<file path="config.mk">
export PLATFORM = ihp-sg13g2
export DESIGN_NAME = audio_to_pwm_conversion
export DESIGN_NICKNAME = d
export VERILOG_FILES = /design/src/rtl/audio_pwm_pkg.sv /design/src/rtl/audio_to_pwm_conversion_pwm_counter.sv /design/src/rtl/audio_to_pwm_conversion.sv
export SDC_FILE = /design/constraint.sdc
export NUM_CORES = 1
export LEC_CHECK = 0
export BUFFER_PORTS_ARGS = -buffer_cell sg13g2_buf_2
export CAP_MARGIN = 20
export CORE_AREA = 20 20 83 86
export CTS_CLUSTER_SIZE = 4
export DETAILED_ROUTE_END_ITERATION = 8
export DIE_AREA = 0 0 103 106
export PLACE_DENSITY = 0.67
export SETUP_SLACK_MARGIN = 0.1
export SYNTH_ARGS = -nofsm -noshare
export SYNTH_HDL_FRONTEND = slang
export SYNTH_SLANG_ARGS = --single-unit
</file>
<file path="constraint.sdc">
create_clock -name clk -period 3.1 [get_ports clk]
set_input_delay 0.155 -clock clk [delete_from_list [all_inputs] [get_ports clk]]
set_output_delay 0.155 -clock clk [all_outputs]
set_load 0.005 [all_outputs]
</file>
<file path="src/rtl/audio_pwm_pkg.sv">
// ============================================================================
// Module   : audio_pwm_pkg
// Brief    : Shared defaults, the sample-to-duty shift and the duty type for
//            the audio-to-PWM converter.
// Revision : 1.0 - initial release
// ============================================================================
`default_nettype none

package audio_pwm_pkg;

  // Default audio sample width (signed two's complement)
  localparam int unsigned c_SAMPLE_W   = 16;
  // Default PWM counter width; the period is 2^c_CNT_W clocks
  localparam int unsigned c_CNT_W      = 7;
  // Right shift that maps a full-scale magnitude onto 0..2^c_CNT_W
  localparam int unsigned c_DUTY_SHIFT = c_SAMPLE_W - 1 - c_CNT_W;

  // Duty needs one bit more than the counter so that full scale (2^CNT_W)
  // can mean "high for the whole period"
  typedef logic [c_CNT_W:0] duty_t;

endpackage

`default_nettype wire

</file>
<file path="src/rtl/audio_to_pwm_conversion_pwm_counter.sv">
// ============================================================================
// Module   : pwm_counter
// Brief    : Free-running PWM period counter with wrap flag and left-aligned
//            compare against the latched duty.
// Revision : 1.0 - initial release
// ============================================================================
`default_nettype none

module pwm_counter #(
  parameter int unsigned CNT_W = 7
) (
  input  logic             clk,
  input  logic             reset,
  input  logic [CNT_W:0]   duty_i,
  output logic             wrap_o,
  output logic             led_o
);

  logic [CNT_W-1:0] cnt_q;
  logic [CNT_W-1:0] cnt_d;
  logic             led_q;
  logic             led_d;

  // Next-state: counter wraps naturally at 2^CNT_W; output high while cnt < duty
  always_comb begin
    cnt_d  = cnt_q + 1'b1;
    wrap_o = &cnt_q;
    led_d  = ({1'b0, cnt_q} < duty_i);
  end

  // Counter and registered PWM output, cleared asynchronously
  always_ff @(posedge clk or negedge reset) begin
    if (!reset) begin
      cnt_q <= '0;
      led_q <= 1'b0;
    end else begin
      cnt_q <= cnt_d;
      led_q <= led_d;
    end
  end

  assign led_o = led_q;

endmodule

`default_nettype wire

</file>
<file path="src/rtl/audio_to_pwm_conversion.sv">
// ============================================================================
// Module   : audio_to_pwm_conversion
// Brief    : Converts a signed audio sample into a left-aligned PWM output
//            whose duty equals the normalised sample magnitude. The duty is
//            latched once per period so the waveform never glitches.
// Options  : APWM_INPUT_REG_EN - register the sample before the magnitude
//            computation (one extra clock of latency).
// Revision : 1.0 - initial release
// ============================================================================
`default_nettype none

module audio_to_pwm_conversion
  import audio_pwm_pkg::*;
#(
  parameter int unsigned SAMPLE_W = c_SAMPLE_W,
  parameter int unsigned CNT_W    = c_CNT_W
) (
  input  logic                clk,
  input  logic                reset,
  input  logic [SAMPLE_W-1:0] sample,
  output logic                led_out
);

  localparam int unsigned c_SHIFT = SAMPLE_W - 1 - CNT_W;

  logic [SAMPLE_W-1:0] sample_src;
  logic [SAMPLE_W-1:0] mag;
  logic [CNT_W:0]      duty_d;
  logic [CNT_W:0]      duty_q;
  logic                wrap;

`ifdef APWM_INPUT_REG_EN
  logic [SAMPLE_W-1:0] sample_q;

  // Optional input stage: retime the sample before the magnitude path
  always_ff @(posedge clk or negedge reset) begin
    if (!reset) begin
      sample_q <= '0;
    end else begin
      sample_q <= sample;
    end
  end

  assign sample_src = sample_q;
`else
  assign sample_src = sample;
`endif

  // Magnitude as unsigned SAMPLE_W bits (most-negative value maps to 2^(W-1)),
  // then scale down so full scale lands exactly on 2^CNT_W
  always_comb begin
    mag    = sample_src[SAMPLE_W-1] ? ('0 - sample_src) : sample_src;
    duty_d = (CNT_W+1)'(mag >> c_SHIFT);
  end

  // Duty is only taken at the last clock of a period so it applies cleanly
  // from the next period onward
  always_ff @(posedge clk or negedge reset) begin
    if (!reset) begin
      duty_q <= '0;
    end else if (wrap) begin
      duty_q <= duty_d;
    end
  end

  pwm_counter #(
    .CNT_W (CNT_W)
  ) u_counter (
    .clk    (clk),
    .reset  (reset),
    .duty_i (duty_q),
    .wrap_o (wrap),
    .led_o  (led_out)
  );

endmodule

`default_nettype wire

</file>
==> results.md, run 1 <==
- Layout Cells excl Fill: 120
- Clock root cell: buf_2
- Fmax: roughly 0.76 GHz
- Status: finished, final reports clean
- Yosys warnings: 1
- Residual DRC: 0
- DR WL/cell: 22.7 um
- Area contributors post-synth: dfrbpq_1 (49%), xor2_1 (6.4%), o21ai_1 (6.2%), xnor2_1 (5.4%), nand2_1 (4.5%)
- Max-fanout violation count: 0
- Std cell rows: 16
- Total CTS buffers: 5
- FF-to-FF path depth: 5
- Clock slew seen by the registers of the worst setup and hold paths: around 0.050 ns
- WL final: 2730 um
- P&R area growth vs syn: 12.9%
- CTS Hold Bufs: 0
- Antenna-violating nets left: 0
- Layout Nets: 140
- Vias in the first global route: 770
- Syn Std Cell Area: 0.00160 mm^2
- Power Density: a little under 200 mW/mm^2
- Setup_tns: 0 ns
- Vias per cell: between 6 and 7
- Boundary Pins: 19
- Crit-path max FO: 8
- Starting DRC count in detailed routing: 27
- Slew HR: 0.906
- Final Hold Fails: 0
- Core area: 0.00377 mm^2
- Leakage: 0.131 uW
- Worst vdd ir: between 3 and 4 mV
- CTS tree: built
- Post-layout min period: 1.31 ns
- Worst Tran Pin Value: 0.237 ns
- Die width: 103 um
- Final period utilization: 0.423
- Pin count of the biggest net entering global routing: 9
- Yosys top cell by area: dfrbpq_1
- Well Taps: 0
- Critical path endpoint category: flip-flop
- Post-Syn Area per Cell: 16.7 um^2
- Layout cell share with drive strength beyond 1: 0.208
- Congestion Overflow GR: 0
- Worst hold path class: input pin to async pin
- Worst R2R End: duty_q[0]
- Synthesized instance count: 96
- Synthesis-stage register bit count: 16
- Critical path class: flip-flop to flip-flop
- Unrepaired setup endpoints after global routing: false
- Placed Cells: 115
- CTS sink cnt: 16
- ANT cells: 0
- Library cells used by synthesis: 22
- Clk_skew: 0.00577 ns
- Die Ht: 106 um
- Top cell type's share of synthesized area: 0.490
- Critical Path Sink: duty_q[0]
- Global-route wire length before repair: 4580 um
- Arrival @ worst endpoint: 1.38 ns
- Placer Congestion: 0.571
- Reg2Reg Setup Slack: 1.79 ns
- H-tree Lvls: 2
- Postcts setup bufs: 0
- Required @ worst endpoint: around 3.2 ns
- Final Setup Violations: 0
- FF-to-FF Start: u_counter.cnt_q[0]
- Maxcap violations: 0
- Starting density of the core: 0.424
- Worst-Skew Late Latency: 0.18 ns
- TritonRoute pass-1 iters: 4
- Max clock buf depth: 2
- Setup crit start: u_counter.cnt_q[0]
- Post-cts repair resize count: 0
- Initial antenna violation count: 0
- Total Power: 358 uW
- Syn_nets: 114
- Total GRT Usage: 0.0397
- Via count: 729
- DIE AREA: approximately 0.011 mm^2
- Cell Area, Placed: 0.00176 mm^2
- Cell area after layout: 0.00181 mm^2
- Register area share after synthesis: 0.490
- IO Port Bufs: 18
- Startpoint Class: flip-flop
- Final slew viol count: 0
- Dominant synthesized flop cell: dfrbpq_1
- Final core occ: 0.478
- Detailed Place HPWL: 2270 um
## registers in the layout, summed over array words and instances (netlist names)
signal / flops
u_counter.cnt_q: 7
u_counter.led_o: 1
duty_q: 8
## worst min-delay path by stage
stage               from        end  slack, ns  cells after the start
2_1_floorplan      reset  duty_q[0]       0.25                      0
3_3_place_gp   duty_q[2]  duty_q[2]       0.29                      2
3_5_place_dp   duty_q[2]  duty_q[2]       0.29                      2
4_1_cts            reset  duty_q[7]       0.15                      1
5_1_grt            reset  duty_q[7]       0.14                      1
6_report           reset  duty_q[7]       0.16                      1
## cells in the final DEF, fill, tap and decap left out, drive strengths merged
| master | netlist | final |
|---|---|---|
| nand2b | 6 | 6 |
| dfrbpq | 16 | 16 |
| nand3 | 3 | 3 |
| nor3 | 5 | 5 |
| a21oi | 3 | 3 |
| o21ai | 11 | 11 |
| nand4 | 2 | 2 |
| a221oi | 1 | 1 |
| a22oi | 1 | 1 |
| nand2 | 10 | 10 |
| buf | 2 | 26 |
| or2 | 3 | 3 |
| inv | 8 | 8 |
| nor4 | 5 | 5 |
| or4 | 1 | 1 |
| mux2 | 2 | 2 |
| xor2 | 7 | 7 |
| nor2 | 3 | 3 |
| nor2b | 1 | 1 |
| xnor2 | 6 | 6 |
## per-stage QoR
step	hold WS [ns]	setup slack, ns
floorplan	0.252	2.10
global placement	0.290	1.85
detailed placement	0.289	1.81
CTS	0.150	1.78
global route	0.141	1.67
finish	0.157	1.79
## worst max-delay path, stage by stage (launching register included)
cell and delay, ns:
dfrbpq_1 0.24, nand4_1 0.18, nor2_1 0.16, nand3_1 0.26
buf_1 0.21, mux2_1 0.16
## Yosys cell counts (3+ instances only)
| library cell | n |
|---|---|
| nand2_1 | 10 |
| nand2b_1 | 6 |
| nor4_1 | 3 |
| xor2_1 | 7 |
| nor3_1 | 5 |
| nor2_1 | 3 |
| xnor2_1 | 6 |
| dfrbpq_1 | 16 |
| or2_1 | 3 |
| a21oi_1 | 3 |
| inv_1 | 8 |
| o21ai_1 | 11 |
| nand3_1 | 3 |
## layer usage
metal	vias to the layer above	routed length (um)	GRT usage
Metal5	-	0	0
Metal4	0	65	0
Metal3	9	1330	0.0652
Metal2	330	1330	0.0984
Metal1	390	-	-
## layout make-up
cell class	count	area (um^2)
flip-flops and latches	16	784
inverters	8	43.5
repair buffers	21	185
fillers	227	1970
clock buffers	5	45.4
multi-input cells	70	748
## cell families after synthesis
logic type	count (synthesis)	synth area share
simple gates	39	0.232
xor+xnor	13	0.118
flops	16	0.490
buf+inv	10	0.0420
mux	2	0.0227
compound gates	16	0.0953
## report_power, final
part	total (uW)	internal [uW]	switching, uW
clock network	74.7	31.8	42.7
registers	262	261	0.753
logic	21.7	10.8	10.8
No activity file was read; power rests on OpenSTA's default activity.
==> run 2, diff against run 1 <==
==> constraint.sdc (replaced) <==
create_clock -name clk -period 1.25 [get_ports clk]
set_input_delay 0.0625 -clock clk [delete_from_list [all_inputs] [get_ports clk]]
set_output_delay 0.0625 -clock clk [all_outputs]
set_load 0.005 [all_outputs]
==> results.md, run 2 (synthesis results as in run 1) <==
- Status: finished, final reports clean
- Slew HR: 0.909 (+0.00369)
- Final slew viol count: 0 (unchanged)
- Initial antenna violation count: 0 (unchanged)
- Most flop-heavy register: duty_q
- Required @ worst endpoint: 1.31 ns (-1.86 ns)
- CTS sink cnt: 16 (unchanged)
- CTS Hold Bufs: 0 (unchanged)
- Total Power: 883 uW (+150%)
- Fmax: 0.947 GHz (+24%)
- Boundary Pins: 19 (unchanged)
- Placer Congestion: 0.565 (-1.2%)
- TritonRoute pass-1 iters: 4 (unchanged)
- Max-fanout violation count: 0 (unchanged)
- Worst hold path class: input pin to flip-flop
- Vias per cell: 5.76 (-5.2%)
- Global-route wire length before repair: 4180 um (-8.8%)
- IO Port Bufs: 18 (unchanged)
- Worst-Skew Late Latency: 0.18 ns (about the same)
- Starting DRC count in detailed routing: 16 (-41%)
- Crit-path max FO: 8 (unchanged)
- Cell chain of the critical path: nand4_1 > nor2_2 > nand3_1 > buf_2 > mux2_1
- Post-layout min period: 1.06 ns (-0.255 ns)
- Well Taps: 0 (unchanged)
- DR WL/cell: 20.6 um (-9.2%)
- Detailed Place HPWL: 2120 um (-7.0%)
- Starting density of the core: 0.424 (unchanged)
- Critical path's largest stage delay: 0.22 ns (-0.04 ns)
- Total CTS buffers: 5 (unchanged)
- Clock slew seen by the registers of the worst setup and hold paths: 0.05 ns (about the same)
- Power Density: 479 mW/mm^2 (+140%)
- Total GRT Usage: 0.0364 (-0.00328)
- WL final: 2560 um (-6.2%)
- Worst hold slack: 0.119 ns (-0.0379 ns)
- Layout Nets: 144 (+2.9%)
- Final Setup Violations: 0 (unchanged)
- Startpoint Class: flip-flop
- Clk_skew: 0.00630 ns (+0.000526 ns)
- H-tree Lvls: 2 (unchanged)
- Layout cell share with drive strength beyond 1: 0.226 (+0.0175)
- P&R area growth vs syn: 15.2%
- Setup_tns: 0 ns (unchanged)
- Max clock buf depth: 2 (unchanged)
- CP max-delay cell: dfrbpq_1
- Die Ht: 106 um (unchanged)
- DIE AREA: 0.0109 mm^2 (unchanged)
- Critical path endpoint category: flip-flop
- Clock root cell: buf_2
- Unrepaired setup endpoints after global routing: false
- Core area: 0.00377 mm^2 (unchanged)
- CTS tree: built
- Leakage: 0.131 uW (-0.40%)
- Std cell rows: 16 (unchanged)
- Largest register FFs: 8 (unchanged)
- ANT cells: 0 (unchanged)
- Arrival @ worst endpoint: 1.12 ns (-0.26 ns)
- Maxcap violations: 0 (unchanged)
- Most frequent cells in the layout: buf_2 (24), dfrbpq_1 (15), o21ai_1 (11)
- Pin count of the biggest net entering global routing: 9 (unchanged)
- Die width: 103 um (unchanged)
- Critical path class: flip-flop to flip-flop
- Worst vdd ir: 3.41 mV (+6.6%)
- Residual DRC: 0 (unchanged)
- Antenna-violating nets left: 0 (unchanged)
- Final Hold Fails: 0 (unchanged)
- Vias in the first global route: 716 (-7.0%)
- Via count: 714 (-2.1%)
- Commonest non-fill, non-tap cell in the layout: buf_2
- Congestion Overflow GR: 0 (unchanged)
- Worst Tran Pin Value: 0.227 ns (-0.00926 ns)
- Final period utilization: 0.844 (+0.422)
==> run 2: changes by cell type in the layout (fill, tap and decap cells not counted), sizes merged <==
cell,delta
buf,+4
==> run 2: stage by stage <==
| step | instances | area [um^2] | setup WS, ns | util |
|---|---|---|---|---|
| global route | 124 | 1840 | 0.105 | 0.488 |
| global placement | 118 | 1780 | 0.132 | 0.472 |
| finish | 124 | 1840 | 0.194 | 0.488 |
| detailed placement | 118 | 1780 | 0.0793 | 0.472 |
| CTS | 123 | 1830 | 0.104 | 0.485 |
| floorplan | 96 | 1600 | 0.251 | - |
==> run 2: worst paths after layout <==
check / startpoint / slack (ns) / endpoint / cells past startpoint
min reg2reg: duty_q[2] / 0.29 / duty_q[2] / 2
min: sample[14] / 0.12 / duty_q[6] / 3
max in group asynchronous: reset / 0.92 / u_counter.cnt_q[5] / 2
max: u_counter.cnt_q[3] / 0.19 / duty_q[0] / 5
max reg2reg: u_counter.cnt_q[3] / 0.19 / duty_q[0] / 5
min in group asynchronous: reset / 0.29 / duty_q[6] / 2
==> run 2: final cells by class <==
| type | instances | area [um^2] |
|---|---|---|
| multi-input combinational | 70 | 751 |
| timing repair buffer | 25 | 216 |
| fill | 218 | 1930 |
| inverter | 8 | 43.5 |
| clock buffer | 5 | 45.4 |
| sequential | 16 | 786 |
==> run 2: report_power, final <==
part	switching [uW]	total [uW]	internal, uW
clock	102	181	78.8
combinational	25.9	52.8	26.9
sequential	1.12	649	648
==> run 2: repair_timing <==
item | 4_1_cts | 5_1_grt
gates resized for setup | 1 | 2
setup endpoints to repair | 6 | 8
setup buffers | 0 | 1
endpoints found under the hold margin | 0 | 0
pin swaps | 1 | 1
==> run 2: worst max-delay path: cells and delay by family (launching register included) <==
kind	cells	cell delay (ns)
and+or+nand+nor	3	0.44
DFF	1	0.22
muxes	1	0.14
buffers and inverters	1	0.15
==> run 2: routing by layer <==
metal | vias to the layer above | global-route usage | wire length [um]
Metal4 | 0 | 0 | 47
Metal1 | 397 | - | -
Metal5 | - | 0 | 0
Metal2 | 308 | 0.0828 | 1240
Metal3 | 9 | 0.0652 | 1270
==> run 3, diff against run 2 <==
--- a/config.mk
+++ b/config.mk
@@ -11,7 +11,7 @@
 export CTS_CLUSTER_SIZE = 4
 export DETAILED_ROUTE_END_ITERATION = 8
 export DIE_AREA = 0 0 103 106
-export PLACE_DENSITY = 0.67
+export PLACE_DENSITY = 0.69
 export SETUP_SLACK_MARGIN = 0.1
 export SYNTH_ARGS = -nofsm -noshare
 export SYNTH_HDL_FRONTEND = slang
==> constraint.sdc (replaced) <==
create_clock -name clk -period 0.9 [get_ports clk]
set_input_delay 0.045 -clock clk [delete_from_list [all_inputs] [get_ports clk]]
set_output_delay 0.045 -clock clk [all_outputs]
set_load 0.005 [all_outputs]
==> results.md, run 3 (synthesis results as in run 1) <==
- Status: finished with violations
- Failing checks: negative setup slack
- Most flop-heavy register: duty_q
- Post-layout min period: 1.01 ns (-0.0415 ns)
- Congestion Overflow GR: 0 (unchanged)
- Clock slew seen by the registers of the worst setup and hold paths: 0.05 ns (about the same)
- Core area: 0.00377 mm^2 (unchanged)
- Critical path class: flip-flop to flip-flop
- Power Density: 637 mW/mm^2 (+33%)
- Critical path endpoint category: flip-flop
- Total GRT Usage: 0.0428 (+0.00636)
- Clock root cell: buf_2
- Fmax: 0.986 GHz (+4.1%)
- Residual DRC: 0 (unchanged)
- Layout cell share with drive strength beyond 1: 0.293 (+0.0671)
- Final Setup Violations: 11 (+11)
- Metal2 usage: 0.124 (+0.0414)
- Commonest non-fill, non-tap cell in the layout: buf_2
- Maxcap violations: 0 (unchanged)
- Unrepaired setup endpoints after global routing: true
- Clk_skew: 0.00717 ns (+0.000871 ns)
- Crit path buf inv count: 2 (+1)
- Boundary Pins: 19 (unchanged)
- Via count: 814 (+14%)
- Largest register FFs: 8 (unchanged)
- Worst hold slack: 0.0377 ns (-0.0816 ns)
- Std cell rows: 16 (unchanged)
- Max clock buf depth: 2 (unchanged)
- WL final: 3090 um (+21%)
- Startpoint Class: flip-flop
- Switching share of power: 0.154 (+0.00771)
- Cell Area, Placed: 0.00188 mm^2 (+5.5%)
- Routing usage on Metal4: 0 (unchanged)
- Total CTS buffers: 5 (unchanged)
- CP max-delay cell: dfrbpq_2
- Placer Congestion: 0.584 (+3.4%)
- Cell area after layout: 0.00202 mm^2 (+9.6%)
- Slew HR: 0.900 (-0.00919)
- Gate power share: 0.060 (about the same)
- Crit-path max FO: 8 (unchanged)
- DIE AREA: 0.0109 mm^2 (unchanged)
- IO Port Bufs: 18 (unchanged)
- Critical path's largest stage delay: 0.20 ns (-0.02 ns)
- Leakage: 0.120 uW (-8.0%)
- Grt Metal3 use: 0.0573 (-0.00790)
- Max-fanout violation count: 0 (unchanged)
- Starting DRC count in detailed routing: 18 (+2)
- Vias per cell: 5.81 (+0.98%)
- Seq pwr share: 0.703 (-0.033)
- TritonRoute pass-1 iters: 4 (unchanged)
- DR WL/cell: 22.1 um (+6.8%)
- Pin count of the biggest net entering global routing: 9 (unchanged)
- Well Taps: 0 (unchanged)
- Int Power: 1090 uW (+44%)
- Worst hold path class: input pin to async pin
- Final Hold Fails: 0 (unchanged)
- CTS sink cnt: 16 (unchanged)
- Initial antenna violation count: 0 (unchanged)
- Die Ht: 106 um (unchanged)
- Worst Tran Pin Value: 0.250 ns (+0.0231 ns)
- Vias in the first global route: 791 (+10%)
- Most frequent cells in the layout: buf_2 (27), buf_1 (17), dfrbpq_1 (13)
- Required @ worst endpoint: 0.97 ns (-0.34 ns)
- Detailed Place HPWL: 2370 um (+12%)
- Worst-Skew Late Latency: 0.19 ns (about the same)
- Die width: 103 um (unchanged)
- ANT cells: 0 (unchanged)
- GR peak layer: Metal2
- CTS tree: built
- Layout Nets: 157 (+9.0%)
- Arrival @ worst endpoint: 1.08 ns (-0.04 ns)
- P_sw: 197 uW (+53%)
- Final period utilization: 1.13 (+0.282)
- Worst vdd ir: 3.85 mV (+13%)
- Final slew viol count: 0 (unchanged)
- P&R area growth vs syn: 26.2%
- Antenna-violating nets left: 0 (unchanged)
- CP delay by family, top: simple AND/OR/NAND/NOR gates
- Starting density of the core: 0.424 (unchanged)
- Post-Place Worst Slack: -0.102 ns (-0.181 ns)
- Final worst slack: -0.114 ns (-0.309 ns)
- Global-route wire length before repair: 4850 um (+16%)
- Cell chain of the critical path: nand4_1 > buf_2 > nor2_2 > nand3_1 > buf_4 > mux2_1
- H-tree Lvls: 2 (unchanged)
- Clock power share: 0.237 (+0.032)
[run 3: cell types whose count changed in the layout (fill, tap and decap cells not counted), sizes merged]
cell	before	now
buf	30	46
[run 3: power by group through the flow]
stage | registers [uW] | logic (uW) | clock network, uW
CTS | 903 | 77.2 | 314
floorplan | 915 | 27.9 | 0
global route | 902 | 84.4 | 349
global placement | 915 | 74.1 | 0
detailed placement | 915 | 76.7 | 0
finish | 903 | 77.2 | 305
[run 3: final timing paths]
kind	start	to	slack [ns]	cells after the start
max reg2reg	u_counter.cnt_q[2]	duty_q[0]	-0.11	6
min	reset	u_counter.cnt_q[5]	0.04	1
min reg2reg	duty_q[2]	duty_q[2]	0.29	2
max	u_counter.cnt_q[2]	duty_q[0]	-0.11	6
min in group clk	sample[14]	duty_q[6]	0.10	3
max in group asynchronous	reset	duty_q[0]	0.58	2
[run 3: area by class of cell]
class / instances / area, um^2
clock buffers: 8 / 67.1
fillers: 220 / 1760
inverters: 8 / 43.5
multi-input cells: 70 / 787
flip-flops and latches: 16 / 789
repair buffers: 38 / 330
[run 3: through the flow]
step | setup TNS, ns | std cells | power (uW) | util
CTS | -0.369 | 139 | 1290 | 0.529
detailed placement | -0.364 | 128 | 992 | 0.498
floorplan | -0.223 | 96 | 943 | -
global placement | -0.129 | 128 | 989 | 0.498
global route | -1.46 | 140 | 1330 | 0.535
finish | -0.700 | 140 | 1290 | 0.535
[run 3: what timing repair did]
item | in CTS | in global routing
hold buffers | 0 | 0
pin swaps | 5 | 2
endpoints found under the setup margin | 10 | 11
cloned | 0 | 0
resized for setup | 7 | 2
setup buffers | 3 | 1
[run 3: routing by layer]
metal,wire length (um),vias up
Metal1,-,426
Metal2,1720,369
Metal3,1280,19
Metal4,82,0
Metal5,0,-
